===== config.mk =====
export PLATFORM = asap7
export DESIGN_NAME = multicycle_control
export DESIGN_NICKNAME = d
export VERILOG_FILES = /design/src/rtl/multicycle_control.sv
export SDC_FILE = /design/constraint.sdc
export NUM_CORES = 1
export LEC_CHECK = 0
export BUFFER_PORTS_ARGS = -buffer_cell BUFx2_ASAP7_75t_R
export CAP_MARGIN = 0
export CORE_ASPECT_RATIO = 1.2
export CORE_MARGIN = 0.75
export CORE_UTILIZATION = 39
export CORNER = TC
export CTS_CLUSTER_SIZE = 14
export DETAILED_ROUTE_END_ITERATION = 16
export GPL_TIMING_DRIVEN = 0
export PLACE_DENSITY = 0.7
export SYNTH_ARGS = -nofsm -noshare
export SYNTH_HDL_FRONTEND = slang
export SYNTH_SLANG_ARGS = --single-unit

===== constraint.sdc =====
# times in ps, capacitances in fF
create_clock -name clk -period 265 [get_ports clk]
set_input_delay 0 -clock clk [delete_from_list [all_inputs] [get_ports clk]]
set_output_delay 0 -clock clk [all_outputs]
set_load 0.5 [all_outputs]

===== src/rtl/multicycle_control.sv =====
// Multi-cycle RV32I main control FSM.
// Sequences FETCH/DECODE/EXEC/MEM/WB for each instruction and drives the datapath
// strobes. Memory accesses complete either on a ready handshake or after a fixed
// latency. Long waits trap on timeout, stall freezes the FSM, and illegal opcodes
// trap. TRAP can only be left through reset.
module multicycle_control #(
  parameter int unsigned MEM_HANDSHAKE = 1,
  parameter int unsigned MEM_LAT       = 2,
  parameter int unsigned TIMEOUT       = 64,
  parameter int unsigned CNT_W         = 8
) (
  input  logic       clk,
  input  logic       reset,
  input  logic [6:0] opcode,
  input  logic       branch_taken,
  input  logic       mem_ready,
  input  logic       stall,
  output logic [2:0] state,
  output logic       mem_req,
  output logic       mem_read,
  output logic       mem_write,
  output logic       ir_write,
  output logic       pc_write,
  output logic [1:0] pc_sel,
  output logic [1:0] alu_src_a,
  output logic [1:0] alu_src_b,
  output logic [1:0] alu_op,
  output logic       reg_write,
  output logic [1:0] mem_to_reg,
  output logic       instr_retired,
  output logic       illegal_instr,
  output logic       mem_timeout
);

  typedef enum logic [2:0] {
    S_FETCH  = 3'd0,
    S_DECODE = 3'd1,
    S_EXEC   = 3'd2,
    S_MEM    = 3'd3,
    S_WB     = 3'd4,
    S_TRAP   = 3'd5
  } state_e;

  localparam logic [6:0] OP_R    = 7'b0110011;
  localparam logic [6:0] OP_I    = 7'b0010011;
  localparam logic [6:0] OP_LD   = 7'b0000011;
  localparam logic [6:0] OP_ST   = 7'b0100011;
  localparam logic [6:0] OP_BR   = 7'b1100011;
  localparam logic [6:0] OP_JAL  = 7'b1101111;
  localparam logic [6:0] OP_JALR = 7'b1100111;

  localparam logic [CNT_W-1:0] CNT_MAX  = '1;
  localparam logic [CNT_W-1:0] LAT_LAST = CNT_W'(MEM_LAT - 1);
  localparam logic [CNT_W-1:0] TO_LIM   = CNT_W'(TIMEOUT);

  state_e           state_q, state_d;
  logic [6:0]       op_q, op_d;
  logic [CNT_W-1:0] wait_cnt_q, wait_cnt_d;
  logic             illegal_q, illegal_d;
  logic             timeout_q, timeout_d;

  // Raw strobes before the stall and reset gating
  logic       r_mem_req, r_mem_read, r_mem_write, r_ir_write, r_pc_write;
  logic       r_reg_write, r_retired;
  logic [1:0] r_pc_sel, r_src_a, r_src_b, r_alu_op, r_mem_to_reg;

  // Opcode classes of the latched instruction
  logic is_r, is_i, is_ld, is_st, is_br, is_jal, is_jalr;
  logic op_legal, mem_done, timeout_hit;

  // Classify the latched opcode and evaluate the done and timeout conditions
  always_comb begin
    is_r    = (op_q == OP_R);
    is_i    = (op_q == OP_I);
    is_ld   = (op_q == OP_LD);
    is_st   = (op_q == OP_ST);
    is_br   = (op_q == OP_BR);
    is_jal  = (op_q == OP_JAL);
    is_jalr = (op_q == OP_JALR);
    op_legal = (opcode == OP_R)  || (opcode == OP_I)  || (opcode == OP_LD) ||
               (opcode == OP_ST) || (opcode == OP_BR) || (opcode == OP_JAL) ||
               (opcode == OP_JALR);
    // In fixed-latency mode, the wait counter alone determines when the access is done
    mem_done = (MEM_HANDSHAKE != 0) ? mem_ready : (wait_cnt_q == LAT_LAST);
    // Done takes priority when it coincides with the timeout
    timeout_hit = (TIMEOUT != 0) && (wait_cnt_q >= TO_LIM) && !mem_done;
  end

  // Next state, counters and raw strobes
  always_comb begin
    state_d      = state_q;
    op_d         = op_q;
    wait_cnt_d   = wait_cnt_q;
    illegal_d    = illegal_q;
    timeout_d    = timeout_q;
    r_mem_req    = 1'b0;
    r_mem_read   = 1'b0;
    r_mem_write  = 1'b0;
    r_ir_write   = 1'b0;
    r_pc_write   = 1'b0;
    r_reg_write  = 1'b0;
    r_retired    = 1'b0;
    r_pc_sel     = 2'b00;
    r_src_a      = 2'b00;
    r_src_b      = 2'b00;
    r_alu_op     = 2'b00;
    r_mem_to_reg = 2'b00;

    unique case (state_q)
      S_FETCH: begin
        r_mem_req  = 1'b1;
        r_mem_read = 1'b1;
        r_src_a    = 2'b01;
        r_src_b    = 2'b10;
        if (mem_done) begin
          r_ir_write = 1'b1;
          r_pc_write = 1'b1;
          state_d    = S_DECODE;
        end else if (timeout_hit) begin
          r_mem_req  = 1'b0;
          r_mem_read = 1'b0;
          timeout_d  = 1'b1;
          state_d    = S_TRAP;
        end else begin
          wait_cnt_d = (wait_cnt_q == CNT_MAX) ? CNT_MAX : wait_cnt_q + 1'b1;
        end
      end
      S_DECODE: begin
        op_d = opcode;
        if (op_legal) begin
          state_d = S_EXEC;
        end else begin
          illegal_d = 1'b1;
          state_d   = S_TRAP;
        end
      end
      S_EXEC: begin
        if (is_r) begin
          r_alu_op = 2'b10;
          state_d  = S_WB;
        end else if (is_i) begin
          r_alu_op = 2'b11;
          r_src_b  = 2'b01;
          state_d  = S_WB;
        end else if (is_ld || is_st) begin
          r_src_b = 2'b01;
          state_d = S_MEM;
        end else if (is_br) begin
          r_alu_op   = 2'b01;
          r_pc_write = branch_taken;
          r_pc_sel   = 2'b01;
          r_retired  = 1'b1;
          state_d    = S_FETCH;
        end else if (is_jal) begin
          r_pc_write = 1'b1;
          r_pc_sel   = 2'b01;
          state_d    = S_WB;
        end else if (is_jalr) begin
          r_pc_write = 1'b1;
          r_pc_sel   = 2'b10;
          state_d    = S_WB;
        end else begin
          // Unreachable because DECODE filters illegal opcodes; handled defensively
          state_d = S_TRAP;
        end
      end
      S_MEM: begin
        r_mem_req   = 1'b1;
        r_mem_read  = is_ld;
        r_mem_write = is_st;
        if (mem_done) begin
          if (is_ld) begin
            state_d = S_WB;
          end else begin
            r_retired = 1'b1;
            state_d   = S_FETCH;
          end
        end else if (timeout_hit) begin
          r_mem_req   = 1'b0;
          r_mem_read  = 1'b0;
          r_mem_write = 1'b0;
          timeout_d   = 1'b1;
          state_d     = S_TRAP;
        end else begin
          wait_cnt_d = (wait_cnt_q == CNT_MAX) ? CNT_MAX : wait_cnt_q + 1'b1;
        end
      end
      S_WB: begin
        r_reg_write  = 1'b1;
        r_retired    = 1'b1;
        r_mem_to_reg = is_ld ? 2'b01 : ((is_jal || is_jalr) ? 2'b10 : 2'b00);
        state_d      = S_FETCH;
      end
      S_TRAP: begin
        state_d = S_TRAP;
      end
      default: begin
        state_d = S_FETCH;
      end
    endcase

    // Each state starts with a fresh wait count
    if (state_d != state_q) wait_cnt_d = '0;

    // A stall freezes all FSM state. Strobes are suppressed so that no side effect repeats
    if (stall) begin
      state_d     = state_q;
      op_d        = op_q;
      wait_cnt_d  = wait_cnt_q;
      illegal_d   = illegal_q;
      timeout_d   = timeout_q;
      r_mem_req   = 1'b0;
      r_mem_read  = 1'b0;
      r_mem_write = 1'b0;
      r_ir_write  = 1'b0;
      r_pc_write  = 1'b0;
      r_reg_write = 1'b0;
      r_retired   = 1'b0;
    end
  end

  // Drive the outputs. While reset is asserted, every output is held at zero
  always_comb begin
    state         = 3'd0;
    mem_req       = 1'b0;
    mem_read      = 1'b0;
    mem_write     = 1'b0;
    ir_write      = 1'b0;
    pc_write      = 1'b0;
    pc_sel        = 2'b00;
    alu_src_a     = 2'b00;
    alu_src_b     = 2'b00;
    alu_op        = 2'b00;
    reg_write     = 1'b0;
    mem_to_reg    = 2'b00;
    instr_retired = 1'b0;
    illegal_instr = 1'b0;
    mem_timeout   = 1'b0;
    if (!reset) begin
      state         = state_q;
      mem_req       = r_mem_req;
      mem_read      = r_mem_read;
      mem_write     = r_mem_write;
      ir_write      = r_ir_write;
      pc_write      = r_pc_write;
      pc_sel        = r_pc_sel;
      alu_src_a     = r_src_a;
      alu_src_b     = r_src_b;
      alu_op        = r_alu_op;
      reg_write     = r_reg_write;
      mem_to_reg    = r_mem_to_reg;
      instr_retired = r_retired;
      illegal_instr = illegal_q;
      mem_timeout   = timeout_q;
    end
  end

  // State register, latched opcode, wait counter and sticky flags
  always_ff @(posedge clk) begin
    if (reset) begin
      state_q    <= S_FETCH;
      op_q       <= '0;
      wait_cnt_q <= '0;
      illegal_q  <= 1'b0;
      timeout_q  <= 1'b0;
    end else begin
      state_q    <= state_d;
      op_q       <= op_d;
      wait_cnt_q <= wait_cnt_d;
      illegal_q  <= illegal_d;
      timeout_q  <= timeout_d;
    end
  end

endmodule


==> results of run 1 <==
[worst max-delay path, stage by stage, from the launching register on]
cell      delay, ps
DFFHQNx1         63
BUFx6f           26
INVx8             9
OR3x1            36
OR4x1            43
OA221x2          32
OA21x2           31
OA211x2          38
[sequential cells by signal, indices dropped and copies added, names as in the netlist]
register and flops:
illegal_q 1, op_q 7, state_q 3, timeout_q 1, wait_cnt_q 8
[per-stage QoR]
step	setup slack, ps	hold WS (ps)	util
3_3_place_gp	-17.5	32.7	0.481
4_1_cts	-13.7	0.937	0.547
3_5_place_dp	-18.0	33.3	0.481
6_report	-16.5	1.89	0.555
5_1_grt	-24.1	1.08	0.555
2_1_floorplan	-3.77	11.2	-
[layout by cell type (no fill, tap or decap), types with 3 or more instances in the layout]
cell type,instances
INVx1,12
OAI21x1,5
BUFx6f,3
OA211x2,12
OR4x1,3
BUFx3,28
NOR2x1,10
OR3x1,8
INVx2,3
AND3x1,10
AO21x1,6
DFFHQNx1,20
OR2x2,3
AND2x2,9
AND4x2,5
NAND2x1,14
BUFx2,49
XOR2x2,3
AO32x1,5
OA21x2,10
[cell families (layout without fill, tap and decap cells)]
| logic type | count (synthesis) | count (layout) | synth area share |
|---|---|---|---|
| flops | 20 | 20 | 0.271 |
| other cells | 1 | 1 | 0.00203 |
| simple gates | 75 | 75 | 0.338 |
| buf+inv | 28 | 98 | 0.0866 |
| xor+xnor | 4 | 4 | 0.0298 |
| compound gates | 49 | 49 | 0.273 |
[routing by layer]
| layer | vias to the layer above | global-route usage | wire length (microns) |
|---|---|---|---|
| M2 | 974 | 0.161 | 178 |
| M1 | 780 | - | - |
| M5 | 0 | 0.0201 | 11 |
| M3 | 103 | 0.152 | 222 |
| M4 | 10 | 0.0168 | 46 |
| M6 | 0 | 0 | 0 |
| M7 | - | 0 | 0 |
[power breakdown]
group / total [mW] / internal, mW / leakage (nW) / switching [mW]
combinational: 0.0849 / 0.0448 / 24.1 / 0.0401
clock: 0.0464 / 0.0186 / 0.341 / 0.0278
sequential: 0.101 / 0.0959 / 4.43 / 0.00484
total: 0.232 / 0.159 / 28.9 / 0.0728
[cell type report]
type	count	area share
clock buffers	4	0.0114
inverters	16	0.0288
well taps	58	0.0577
plain buffers	10	0.0328
tie cells	1	0.00149
repair buffers	67	0.180
multi-input cells	128	0.486
flip-flops and latches	20	0.199
repair inverters	1	0.00298
[worst max-delay path by stage]
stage | start | endpoint | slack [ps] | cells past startpoint
after floorplan | state_q[1] | wait_cnt_q[1] | -4 | 6
after global placement | op_q[5] | wait_cnt_q[6] | -18 | 6
after detailed placement | op_q[5] | wait_cnt_q[6] | -18 | 6
after CTS | op_q[1] | wait_cnt_q[0] | -14 | 7
after global routing | op_q[1] | instr_retired | -24 | 7
final | state_q[0] | wait_cnt_q[4] | -16 | 7
[repair_timing]
action | 4_1_cts | 5_1_grt
resized for setup | 12 | 5
setup endpoints to repair | 17 | 17
hold buffers | 16 | 0
pin swaps | 18 | 9
setup buffers | 16 | 4
hold endpoints to repair | 12 | 0
gates cloned | 2 | 0
==> results.rst, run 1 <==
.. list-table::
   :header-rows: 1

   * - Metric
     - Value
   * - Run status
     - finished, violations left
   * - Violated checks
     - setup timing
   * - Combined flip-flop and latch cell area
     - 5.83 sq um
   * - Cell with the most instances after synthesis
     - DFFHQNx1
   * - Final Max Slew Viols
     - 0
   * - Clock skew after layout
     - 3.61 ps
   * - Buffers added on ports
     - 30
   * - Actual transition at the worst max-transition pin
     - 68.9 ps
   * - Total number of clock tree sinks
     - 20
   * - Worst flop-to-flop path startpoint
     - state_q[0]
   * - Power density cells
     - 7910 mW/mm^2
   * - Layout cell share with drive strength beyond 1
     - 0.571
   * - PnR worst setup slack
     - -16.5 ps
   * - Required time reported for the critical path endpoint
     - 311 ps
   * - Total Power
     - 0.232 mW
   * - Placer's final routability congestion estimate
     - 0.520
   * - Via count of the first global-routing pass
     - 1785
   * - Endpoint, Worst Hold
     - op_q[6]
   * - Min-Delay Path Class
     - input pin to flip-flop
   * - Placed instance area
     - 25.4 sq um
   * - Count of filler cells inserted in the layout
     - 313
   * - Highest clock rate
     - 3.55 GHz
   * - Global-route wire length before repair
     - 748 microns
   * - Num ports
     - 34
   * - Worst-case reg-to-reg path depth
     - 7
   * - Rel. slew slack
     - 0.785
   * - Largest net degree at the start of global routing
     - 16
   * - Top cells by area, synth
     - DFFHQNx1, OA211x2, NAND2x1, OA21x2, AND3x1
   * - Floorplan die width
     - 8.29 microns
   * - Leading post-synthesis cells by instance count
     - DFFHQNx1, INVx1, NAND2x1, OA211x2, AND3x1
   * - Net count, final
     - 260
   * - Reg2Reg Capture Point
     - wait_cnt_q[4]
   * - Top cell type's share of synthesized area
     - 0.271
   * - Source of the worst hold timing path
     - opcode[6]
   * - Number of placed instances with taps included
     - 265
   * - Overall routing resource usage
     - 0.0728
   * - Max VDD drop
     - 0.00172 V
   * - Bufs on Longest Clock Path
     - 2
   * - Initial detailed-routing violation count
     - 55
   * - Clock transition at path regs
     - 35 ps
   * - Residual DRC
     - 0
   * - Worst-Skew Late Latency
     - 47 ps
   * - Number of library cell types mapped by synthesis
     - 38
   * - Post-synthesis to final-layout area growth
     - 36.1%
   * - Sequential area share after synthesis
     - 0.271
   * - Final std cell area, no fill
     - 29.3 sq um
   * - Num CTS Buffers
     - 3
   * - Setup TNS after final layout
     - -176 ps
   * - Highest fanout seen on the critical path
     - 6
   * - Internal reg-to-reg setup slack
     - -16 ps
   * - Maxcap violations
     - 0
   * - Crit path capture type
     - flip-flop
   * - Level count of the clock H-tree
     - 1
   * - Detailed Place HPWL
     - 324 microns
   * - Footprint of the multi-input gates
     - 14.3 sq um
   * - Shortest clock period the worst path allows after layout
     - 281 ps
   * - Number of antenna cells inserted
     - 0
   * - Root Buffer Master
     - BUFx2
   * - Post-synthesis instance area
     - 21.5 sq um
   * - Post-detailed-route count of antenna-violating nets
     - 0
   * - Commonest register cell after synthesis
     - DFFHQNx1
   * - Number of failing hold endpoints at the final stage
     - 0
   * - Period utilization
     - 1.06
   * - GRT overflow
     - 0
   * - Hold Path Cell Cnt
     - 3
   * - Number of synthesized register bits
     - 20
   * - Post-synthesis instance total
     - 177
   * - Effective utilization at floorplan
     - 0.408
   * - RSZ-0062 raised after global routing
     - true
   * - Reported leakage power
     - 28.9 nW
   * - Final Non-Filler Cells
     - 305
   * - Number of warnings reported in the yosys synthesis log
     - 1
   * - Avg Cell Area, Syn
     - 0.122 sq um
   * - Count of final setup violators
     - 15
   * - First-pass DRT Iterations
     - 4
   * - Total Routed Length
     - 459 microns
   * - Routed wire per std cell
     - 1.50 microns
   * - Startpoint Class
     - flip-flop
   * - Dominant cell type by area after synthesis
     - DFFHQNx1
   * - Placement Rows
     - 29
   * - DIE HEIGHT
     - 9.64 microns
   * - Vias post-DR
     - 1867
   * - Std-Cell Core Area
     - 52.9 sq um
   * - Ys async rst share
     - 0
   * - Avg Vias per Cell
     - 6.12
   * - Total Die Area
     - 79.9 sq um
   * - Classification of the worst setup path
     - flip-flop to flip-flop
   * - Syn nets
     - 189
   * - TritonCTS clock tree
     - built
   * - Crit path DAT
     - 327 ps
No activity file was read; power rests on OpenSTA's default activity.
==> inputs of run 2 (changes only) <==
--- a/config.mk
+++ b/config.mk
@@ -7,7 +7,7 @@
 export LEC_CHECK = 0
 export BUFFER_PORTS_ARGS = -buffer_cell BUFx2_ASAP7_75t_R
 export CAP_MARGIN = 0
-export CORE_ASPECT_RATIO = 1.2
+export CORE_ASPECT_RATIO = 0.75
 export CORE_MARGIN = 0.75
 export CORE_UTILIZATION = 39
 export CORNER = TC
==> results.rst, run 2 (synthesis gave the netlist of run 1 again) <==
.. list-table::
   :header-rows: 1

   * - Metric
     - Value
   * - Period utilization
     - 1.09 (was 1.06)
   * - Floorplan die width
     - 10.1 microns (was 8.29 microns)
   * - Most common library cell in the layout ignoring fill and taps
     - BUFx2 (unchanged)
   * - RSZ-0062 raised after global routing
     - true (unchanged)
   * - Number of placed instances with taps included
     - 253 (was 265)
   * - Worst hold slack across all endpoints
     - 2.21 ps (was 1.89 ps)
   * - Vias post-DR
     - 1835 (was 1867)
   * - Total number of clock tree sinks
     - 20 (unchanged)
   * - Placer's final routability congestion estimate
     - 0.538 (was 0.520)
   * - PnR worst setup slack
     - -22.6 ps (was -16.5 ps)
   * - Startpoint Class
     - flip-flop (unchanged)
   * - Crit path DAT
     - 335 ps (was 327 ps)
   * - Required time reported for the critical path endpoint
     - 312 ps (was 311 ps)
   * - Highest clock rate
     - 3.48 GHz (was 3.55 GHz)
   * - Util after Layout
     - 0.519 (was 0.555)
   * - Flip-flop count of the largest register, all copies and words added
     - 8 (unchanged)
   * - Min-Delay Path Class
     - input pin to flip-flop (unchanged)
   * - Setup WS pre-CTS
     - -17.1 ps (was -18.0 ps)
   * - Worst stage delay on the critical path
     - 68 ps (was 63 ps)
   * - Final Max Slew Viols
     - 0 (unchanged)
   * - Power density cells
     - 7840 mW/mm^2 (was 7910 mW/mm^2)
   * - Total Routed Length
     - 450 microns (was 459 microns)
   * - Run status
     - finished, violations left (unchanged)
   * - Final Non-Filler Cells
     - 279 (was 305)
   * - Std-Cell Core Area
     - 53.0 sq um (was 52.9 sq um)
   * - Count of final setup violators
     - 11 (was 15)
   * - Placement Rows
     - 23 (was 29)
   * - Critical path, cell by cell
     - NOR2x2, BUFx3, AND4x2, AO32x1, OA221x2, OA21x2, OA211x2 (was BUFx6f, INVx8, OR3x1, OR4x1, OA221x2, OA21x2, OA211x2)
   * - Routed wire per std cell
     - 1.61 microns (was 1.50 microns)
   * - Largest net degree at the start of global routing
     - 16 (unchanged)
   * - Residual DRC
     - 0 (unchanged)
   * - Clock skew after layout
     - 4.13 ps (was 3.61 ps)
   * - DIE HEIGHT
     - 7.94 microns (was 9.64 microns)
   * - Global-route wire length before repair
     - 715 microns (was 748 microns)
   * - Initial detailed-routing violation count
     - 20 (was 55)
   * - Setup TNS after final layout
     - -200 ps (was -176 ps)
   * - Worst-Skew Late Latency
     - 46 ps (was 47 ps)
   * - Overall routing resource usage
     - 0.0715 (was 0.0728)
   * - Net count, final
     - 247 (was 260)
   * - Placed instance area
     - 25.1 sq um (was 25.4 sq um)
   * - Number of failing hold endpoints at the final stage
     - 0 (unchanged)
   * - Post-detailed-route count of antenna-violating nets
     - 0 (unchanged)
   * - Cell family with the largest share of critical-path delay
     - compound AO/OA/AOI/OAI gates (unchanged)
   * - Commonest cells after routing, fill and taps aside
     - BUFx2, DFFHQNx1, BUFx3, NAND2x1, INVx1 (was BUFx2, BUFx3, DFFHQNx1, NAND2x1)
   * - Num CTS Buffers
     - 3 (unchanged)
   * - Layout cell share with drive strength beyond 1
     - 0.541 (was 0.571)
   * - TritonCTS clock tree
     - built (unchanged)
   * - GRT overflow
     - 0 (unchanged)
   * - Violated checks
     - setup timing (unchanged)
   * - Maxcap violations
     - 0 (unchanged)
   * - Post-synthesis to final-layout area growth
     - 27.6% (was 36.1%)
   * - Detailed Place HPWL
     - 333 microns (was 324 microns)
   * - Classification of the worst setup path
     - flip-flop to flip-flop (unchanged)
   * - Root Buffer Master
     - BUFx2 (unchanged)
   * - Number of antenna cells inserted
     - 0 (unchanged)
   * - Actual transition at the worst max-transition pin
     - 68.7 ps (was 68.9 ps)
   * - Level count of the clock H-tree
     - 1 (unchanged)
   * - Total Die Area
     - 80.0 sq um (was 79.9 sq um)
   * - Internal reg-to-reg setup slack
     - -23 ps (was -16 ps)
   * - Reported leakage power
     - 26.4 nW (was 28.9 nW)
   * - Rel. slew slack
     - 0.785 (about the same)
   * - Num ports
     - 34 (unchanged)
   * - Effective utilization at floorplan
     - 0.407 (was 0.408)
   * - Shortest clock period the worst path allows after layout
     - 288 ps (was 281 ps)
   * - Buffers added on ports
     - 30 (unchanged)
   * - Final std cell area, no fill
     - 27.5 sq um (was 29.3 sq um)
   * - Largest registers
     - wait_cnt_q x8, op_q x7, state_q x3 (unchanged)
   * - Top reg by flops
     - wait_cnt_q (unchanged)
   * - Total Power
     - 0.216 mW (was 0.232 mW)
   * - Worst path slowest cell
     - DFFHQNx1 (unchanged)
   * - Bufs on Longest Clock Path
     - 2 (unchanged)
   * - First-pass DRT Iterations
     - 2 (was 4)
   * - Count of buffer and inverter cells on the critical path
     - 1 (was 2)
   * - Max VDD drop
     - 0.00262 V (was 0.00172 V)
   * - Crit path capture type
     - flip-flop (unchanged)
   * - Via count of the first global-routing pass
     - 1629 (was 1785)
   * - Clock transition at path regs
     - 32 ps (was 35 ps)
   * - Count of filler cells inserted in the layout
     - 314 (was 313)
   * - Avg Vias per Cell
     - 6.58 (was 6.12)
   * - Highest fanout seen on the critical path
     - 6 (unchanged)
==> run 2: final timing paths <==
path | from | end | depth (start not counted)
max | op_q[0] | wait_cnt_q[3] | 7
min | opcode[2] | op_q[2] | 3
max reg2reg | op_q[0] | wait_cnt_q[3] | 7
min reg2reg | illegal_q | illegal_q | 2
==> run 2: area by class of cell <==
cell class                 instances  area [sq um]  share of cell area
tap                               46          1.34              0.0488
sequential                        20          5.85               0.213
clock buffer                       3         0.219             0.00795
buffer                            11         0.977              0.0355
tie                                1        0.0437             0.00159
multi-input combinational        128          14.1               0.512
inverter                          16         0.831              0.0302
timing repair buffer              54          4.16               0.151
==> run 2: worst min-delay path, stage by stage <==
cell and delay [ps]:
BUFx2 15, BUFx2 20, OA211x2 31
==> run 2: power breakdown <==
group	total [mW]	switching (mW)	internal [mW]	leakage [nW]
registers	0.101	0.00489	0.0961	4.48
clock network	0.0376	0.0257	0.0119	0.205
logic	0.0770	0.0382	0.0389	21.7
total	0.216	0.0688	0.147	26.4
==> run 2: metal layers <==
layer | track usage | vias to the layer above | part of all wire | wire, microns
M5 | 0.0113 | 0 | 0.016 | 7
M3 | 0.129 | 99 | 0.42 | 191
M2 | 0.183 | 972 | 0.47 | 210
M6 | 0 | 0 | 0 | 0
M7 | 0 | - | 0 | 0
M4 | 0.0233 | 11 | 0.089 | 40
M1 | - | 753 | - | -
==> run 2: timing repair <==
| item | 4_1_cts | 5_1_grt |
|---|---|---|
| gates resized for setup | 5 | 6 |
| endpoints found under the setup margin | 16 | 16 |
| hold buffers | 13 | 1 |
| setup buffers | 7 | 3 |
| endpoints found under the hold margin | 9 | 1 |
| pin swaps | 7 | 12 |
==> inputs of run 3 (changes only) <==
--- a/config.mk
+++ b/config.mk
@@ -15,6 +15,7 @@
 export DETAILED_ROUTE_END_ITERATION = 16
 export GPL_TIMING_DRIVEN = 0
 export PLACE_DENSITY = 0.7
+export SETUP_SLACK_MARGIN = 30.0
 export SYNTH_ARGS = -nofsm -noshare
 export SYNTH_HDL_FRONTEND = slang
 export SYNTH_SLANG_ARGS = --single-unit
==> constraint.sdc (replaced) <==
# times in ps, capacitances in fF
create_clock -name clk -period 240 [get_ports clk]
set_input_delay 0 -clock clk [delete_from_list [all_inputs] [get_ports clk]]
set_output_delay 0 -clock clk [all_outputs]
set_load 0.5 [all_outputs]
==> results.rst, run 3 (synthesis gave the netlist of run 1 again) <==
.. list-table::
   :header-rows: 1

   * - Metric
     - Value
   * - Run status
     - finished, violations left (unchanged)
   * - Violated checks
     - setup timing (unchanged)
   * - Sw power
     - 0.0885 mW (was 0.0688 mW)
   * - Number of failing hold endpoints at the final stage
     - 0 (unchanged)
   * - Floorplan die width
     - 10.1 microns (unchanged)
   * - Actual transition at the worst max-transition pin
     - 69.9 ps (was 68.7 ps)
   * - Residual DRC
     - 0 (unchanged)
   * - Endpoint, Worst Hold
     - op_q[4] (was op_q[2])
   * - Routed wire per std cell
     - 1.69 microns (was 1.61 microns)
   * - Internal reg-to-reg setup slack
     - -41 ps (was -23 ps)
   * - Reg2Reg Capture Point
     - wait_cnt_q[3] (unchanged)
   * - Most common library cell in the layout ignoring fill and taps
     - BUFx3 (was BUFx2)
   * - Period utilization
     - 1.17
   * - Worst hold slack across all endpoints
     - 1.53 ps (was 2.21 ps)
   * - Clock transition at path regs
     - 36 ps (was 32 ps)
   * - First-pass DRT Iterations
     - 3 (was 2)
   * - Rel. slew slack
     - 0.781 (was 0.785)
   * - Overall routing resource usage
     - 0.0843 (was 0.0715)
   * - Largest net degree at the start of global routing
     - 12 (was 16)
   * - Final Max Slew Viols
     - 0 (unchanged)
   * - Initial detailed-routing violation count
     - 48 (was 20)
   * - Placer's final routability congestion estimate
     - 0.512 (was 0.538)
   * - Shortest clock period the worst path allows after layout
     - 282 ps
   * - Cell family with the largest share of critical-path delay
     - simple AND/OR/NAND/NOR gates (was compound AO/OA/AOI/OAI gates)
   * - Setup WS pre-CTS
     - -43.7 ps (was -17.1 ps)
   * - Top reg by flops
     - wait_cnt_q (unchanged)
   * - Post-detailed-route count of antenna-violating nets
     - 0 (unchanged)
   * - Vias post-DR
     - 1998 (was 1835)
   * - Bufs on Longest Clock Path
     - 2 (unchanged)
   * - DIE HEIGHT
     - 7.94 microns (unchanged)
   * - Std-Cell Core Area
     - 53.0 sq um (unchanged)
   * - Crit path capture type
     - output pin (was flip-flop)
   * - Fraction of power consumed by combinational cells
     - 0.425 (was 0.357)
   * - TritonCTS clock tree
     - built (unchanged)
   * - Required time reported for the critical path endpoint
     - 240 ps (was 312 ps)
   * - Number of antenna cells inserted
     - 0 (unchanged)
   * - Critical path, cell by cell
     - NOR2x2, AND5x2, AO21x1, AO22x1, AND4x2, BUFx3 (was NOR2x2, BUFx3, AND4x2, AO32x1, OA221x2, OA21x2, OA211x2)
   * - Detailed Place HPWL
     - 350 microns (was 333 microns)
   * - Num ports
     - 34 (unchanged)
   * - Highest fanout seen on the critical path
     - 5 (was 6)
   * - Via count of the first global-routing pass
     - 1832 (was 1629)
   * - GRT overflow
     - 0 (unchanged)
   * - RSZ-0062 raised after global routing
     - true (unchanged)
   * - Worst stage delay on the critical path
     - 67 ps (was 68 ps)
   * - Clock skew after layout
     - 3.81 ps (was 4.13 ps)
   * - Hold Path Cell Cnt
     - 3 (unchanged)
   * - Switching Fraction
     - 0.311 (was 0.319)
   * - Max VDD drop
     - 0.00393 V (was 0.00262 V)
   * - Largest registers
     - wait_cnt_q x8, op_q x7, state_q x3 (unchanged)
   * - Internal power
     - 0.196 mW (was 0.147 mW)
   * - Total Power
     - 0.285 mW (was 0.216 mW)
   * - Classification of the worst setup path
     - flip-flop to output pin (was flip-flop to flip-flop)
   * - Reported leakage power
     - 36.1 nW (was 26.4 nW)
   * - Clock network fraction of design power
     - 0.183 (was 0.174)
   * - Share of total power in sequential cells
     - 0.392 (was 0.468)
   * - Total Die Area
     - 80.0 sq um (unchanged)
   * - Count of buffer and inverter cells on the critical path
     - 1 (unchanged)
   * - Root Buffer Master
     - BUFx2 (unchanged)
   * - PnR worst setup slack
     - -41.6 ps (was -22.6 ps)
   * - Count of filler cells inserted in the layout
     - 272 (was 314)
   * - Crit path DAT
     - 282 ps (was 335 ps)
   * - Startpoint Class
     - flip-flop (unchanged)
   * - Effective utilization at floorplan
     - 0.407 (unchanged)
   * - Total Routed Length
     - 531 microns (was 450 microns)
   * - Post-synthesis to final-layout area growth
     - 50.9% (was 27.6%)
   * - Flip-flop count of the largest register, all copies and words added
     - 8 (unchanged)
   * - Min-Delay Path Class
     - input pin to flip-flop (unchanged)
   * - Worst-Skew Late Latency
     - 47 ps (was 46 ps)
   * - Avg Vias per Cell
     - 6.36 (was 6.58)
   * - Layout cell share with drive strength beyond 1
     - 0.631 (was 0.541)
   * - Global-route wire length before repair
     - 851 microns (was 715 microns)
   * - Placement Rows
     - 23 (unchanged)
   * - Power density cells
     - 8760 mW/mm^2 (was 7840 mW/mm^2)
   * - Commonest cells after routing, fill and taps aside
     - BUFx3, BUFx2, DFFHQNx1, BUFx6f (was BUFx2, DFFHQNx1, BUFx3, NAND2x1, INVx1)
   * - Worst flop-to-flop path startpoint
     - state_q[0] (was op_q[0])
   * - Worst path slowest cell
     - DFFHQNx1 (unchanged)
   * - Maxcap violations
     - 0 (unchanged)
   * - Highest clock rate
     - 3.55 GHz
   * - Level count of the clock H-tree
     - 1 (unchanged)
   * - Total number of clock tree sinks
     - 20 (unchanged)
   * - Worst-case reg-to-reg path depth
     - 7 (unchanged)
   * - Count of final setup violators
     - 29 (was 11)
   * - Net count, final
     - 281 (was 247)
   * - Num CTS Buffers
     - 3 (unchanged)
   * - Source of the worst hold timing path
     - opcode[4] (was opcode[2])
   * - Buffers added on ports
     - 30 (unchanged)
-- run 3: power by group through the flow --
stage,combinational [mW],clock (mW),sequential (mW)
after global routing,0.126,0.0561,0.112
after detailed placement,0.0750,0,0.117
after floorplan,0.0611,0,0.116
after CTS,0.108,0.0526,0.112
final,0.121,0.0522,0.112
after global placement,0.0745,0,0.117
-- run 3: metrics by stage --
stage,cell area (sq um),setup TNS (ps),std cells,utilization
2_1_floorplan,21.8,-194,177,-
3_3_place_gp,25.4,-335,253,0.479
3_5_place_dp,25.4,-348,253,0.479
4_1_cts,31.0,-542,300,0.584
5_1_grt,32.5,-1029,314,0.614
6_report,32.5,-802,314,0.614
-- run 3: worst max-delay path by stage --
stage | start | to | slack [ps] | cells after the start
3_5_place_dp | op_q[1] | wait_cnt_q[4] | -44 | 6
4_1_cts | op_q[2] | pc_write | -42 | 6
2_1_floorplan | state_q[1] | wait_cnt_q[1] | -29 | 6
3_3_place_gp | op_q[0] | wait_cnt_q[2] | -43 | 6
5_1_grt | op_q[1] | pc_write | -50 | 6
6_report | op_q[1] | pc_write | -42 | 6
-- run 3: final cells by class --
type,instances,area (sq um),share of cell area
clock buffers,4,0.335,0.0103
repair buffers,87,7.96,0.245
well taps,46,1.34,0.0413
flip-flops and latches,20,5.83,0.179
plain buffers,12,1.40,0.0430
multi-input cells,128,14.7,0.453
tie cells,1,0.0437,0.00135
inverters,16,0.860,0.0265
-- run 3: metal layers --
metal / part of all wire / routed length [microns] / up-vias / GRT usage
M6: 0 / 0 / 0 / 0
M1: - / - / 822 / -
M3: 0.46 / 242 / 108 / 0.161
M4: 0.090 / 48 / 15 / 0.0233
M2: 0.44 / 231 / 1053 / 0.213
M5: 0.015 / 8 / 0 / 0.00958
M7: 0 / 0 / - / 0
-- run 3: worst reg2reg max path: cells and delay by family (launching register included) --
kind	cells	stage delay, ps
and+or+nand+nor	2	79
buffers and inverters	2	37
DFF	1	64
AOI/OAI and AO/OA	3	101
-- run 3: timing repair --
action,in CTS,in global routing
setup buffers,27,13
pin swaps,27,21
hold endpoints to repair,9,1
hold buffers,14,1
cloned,2,0
resized for setup,41,8
endpoints found under the setup margin,35,36
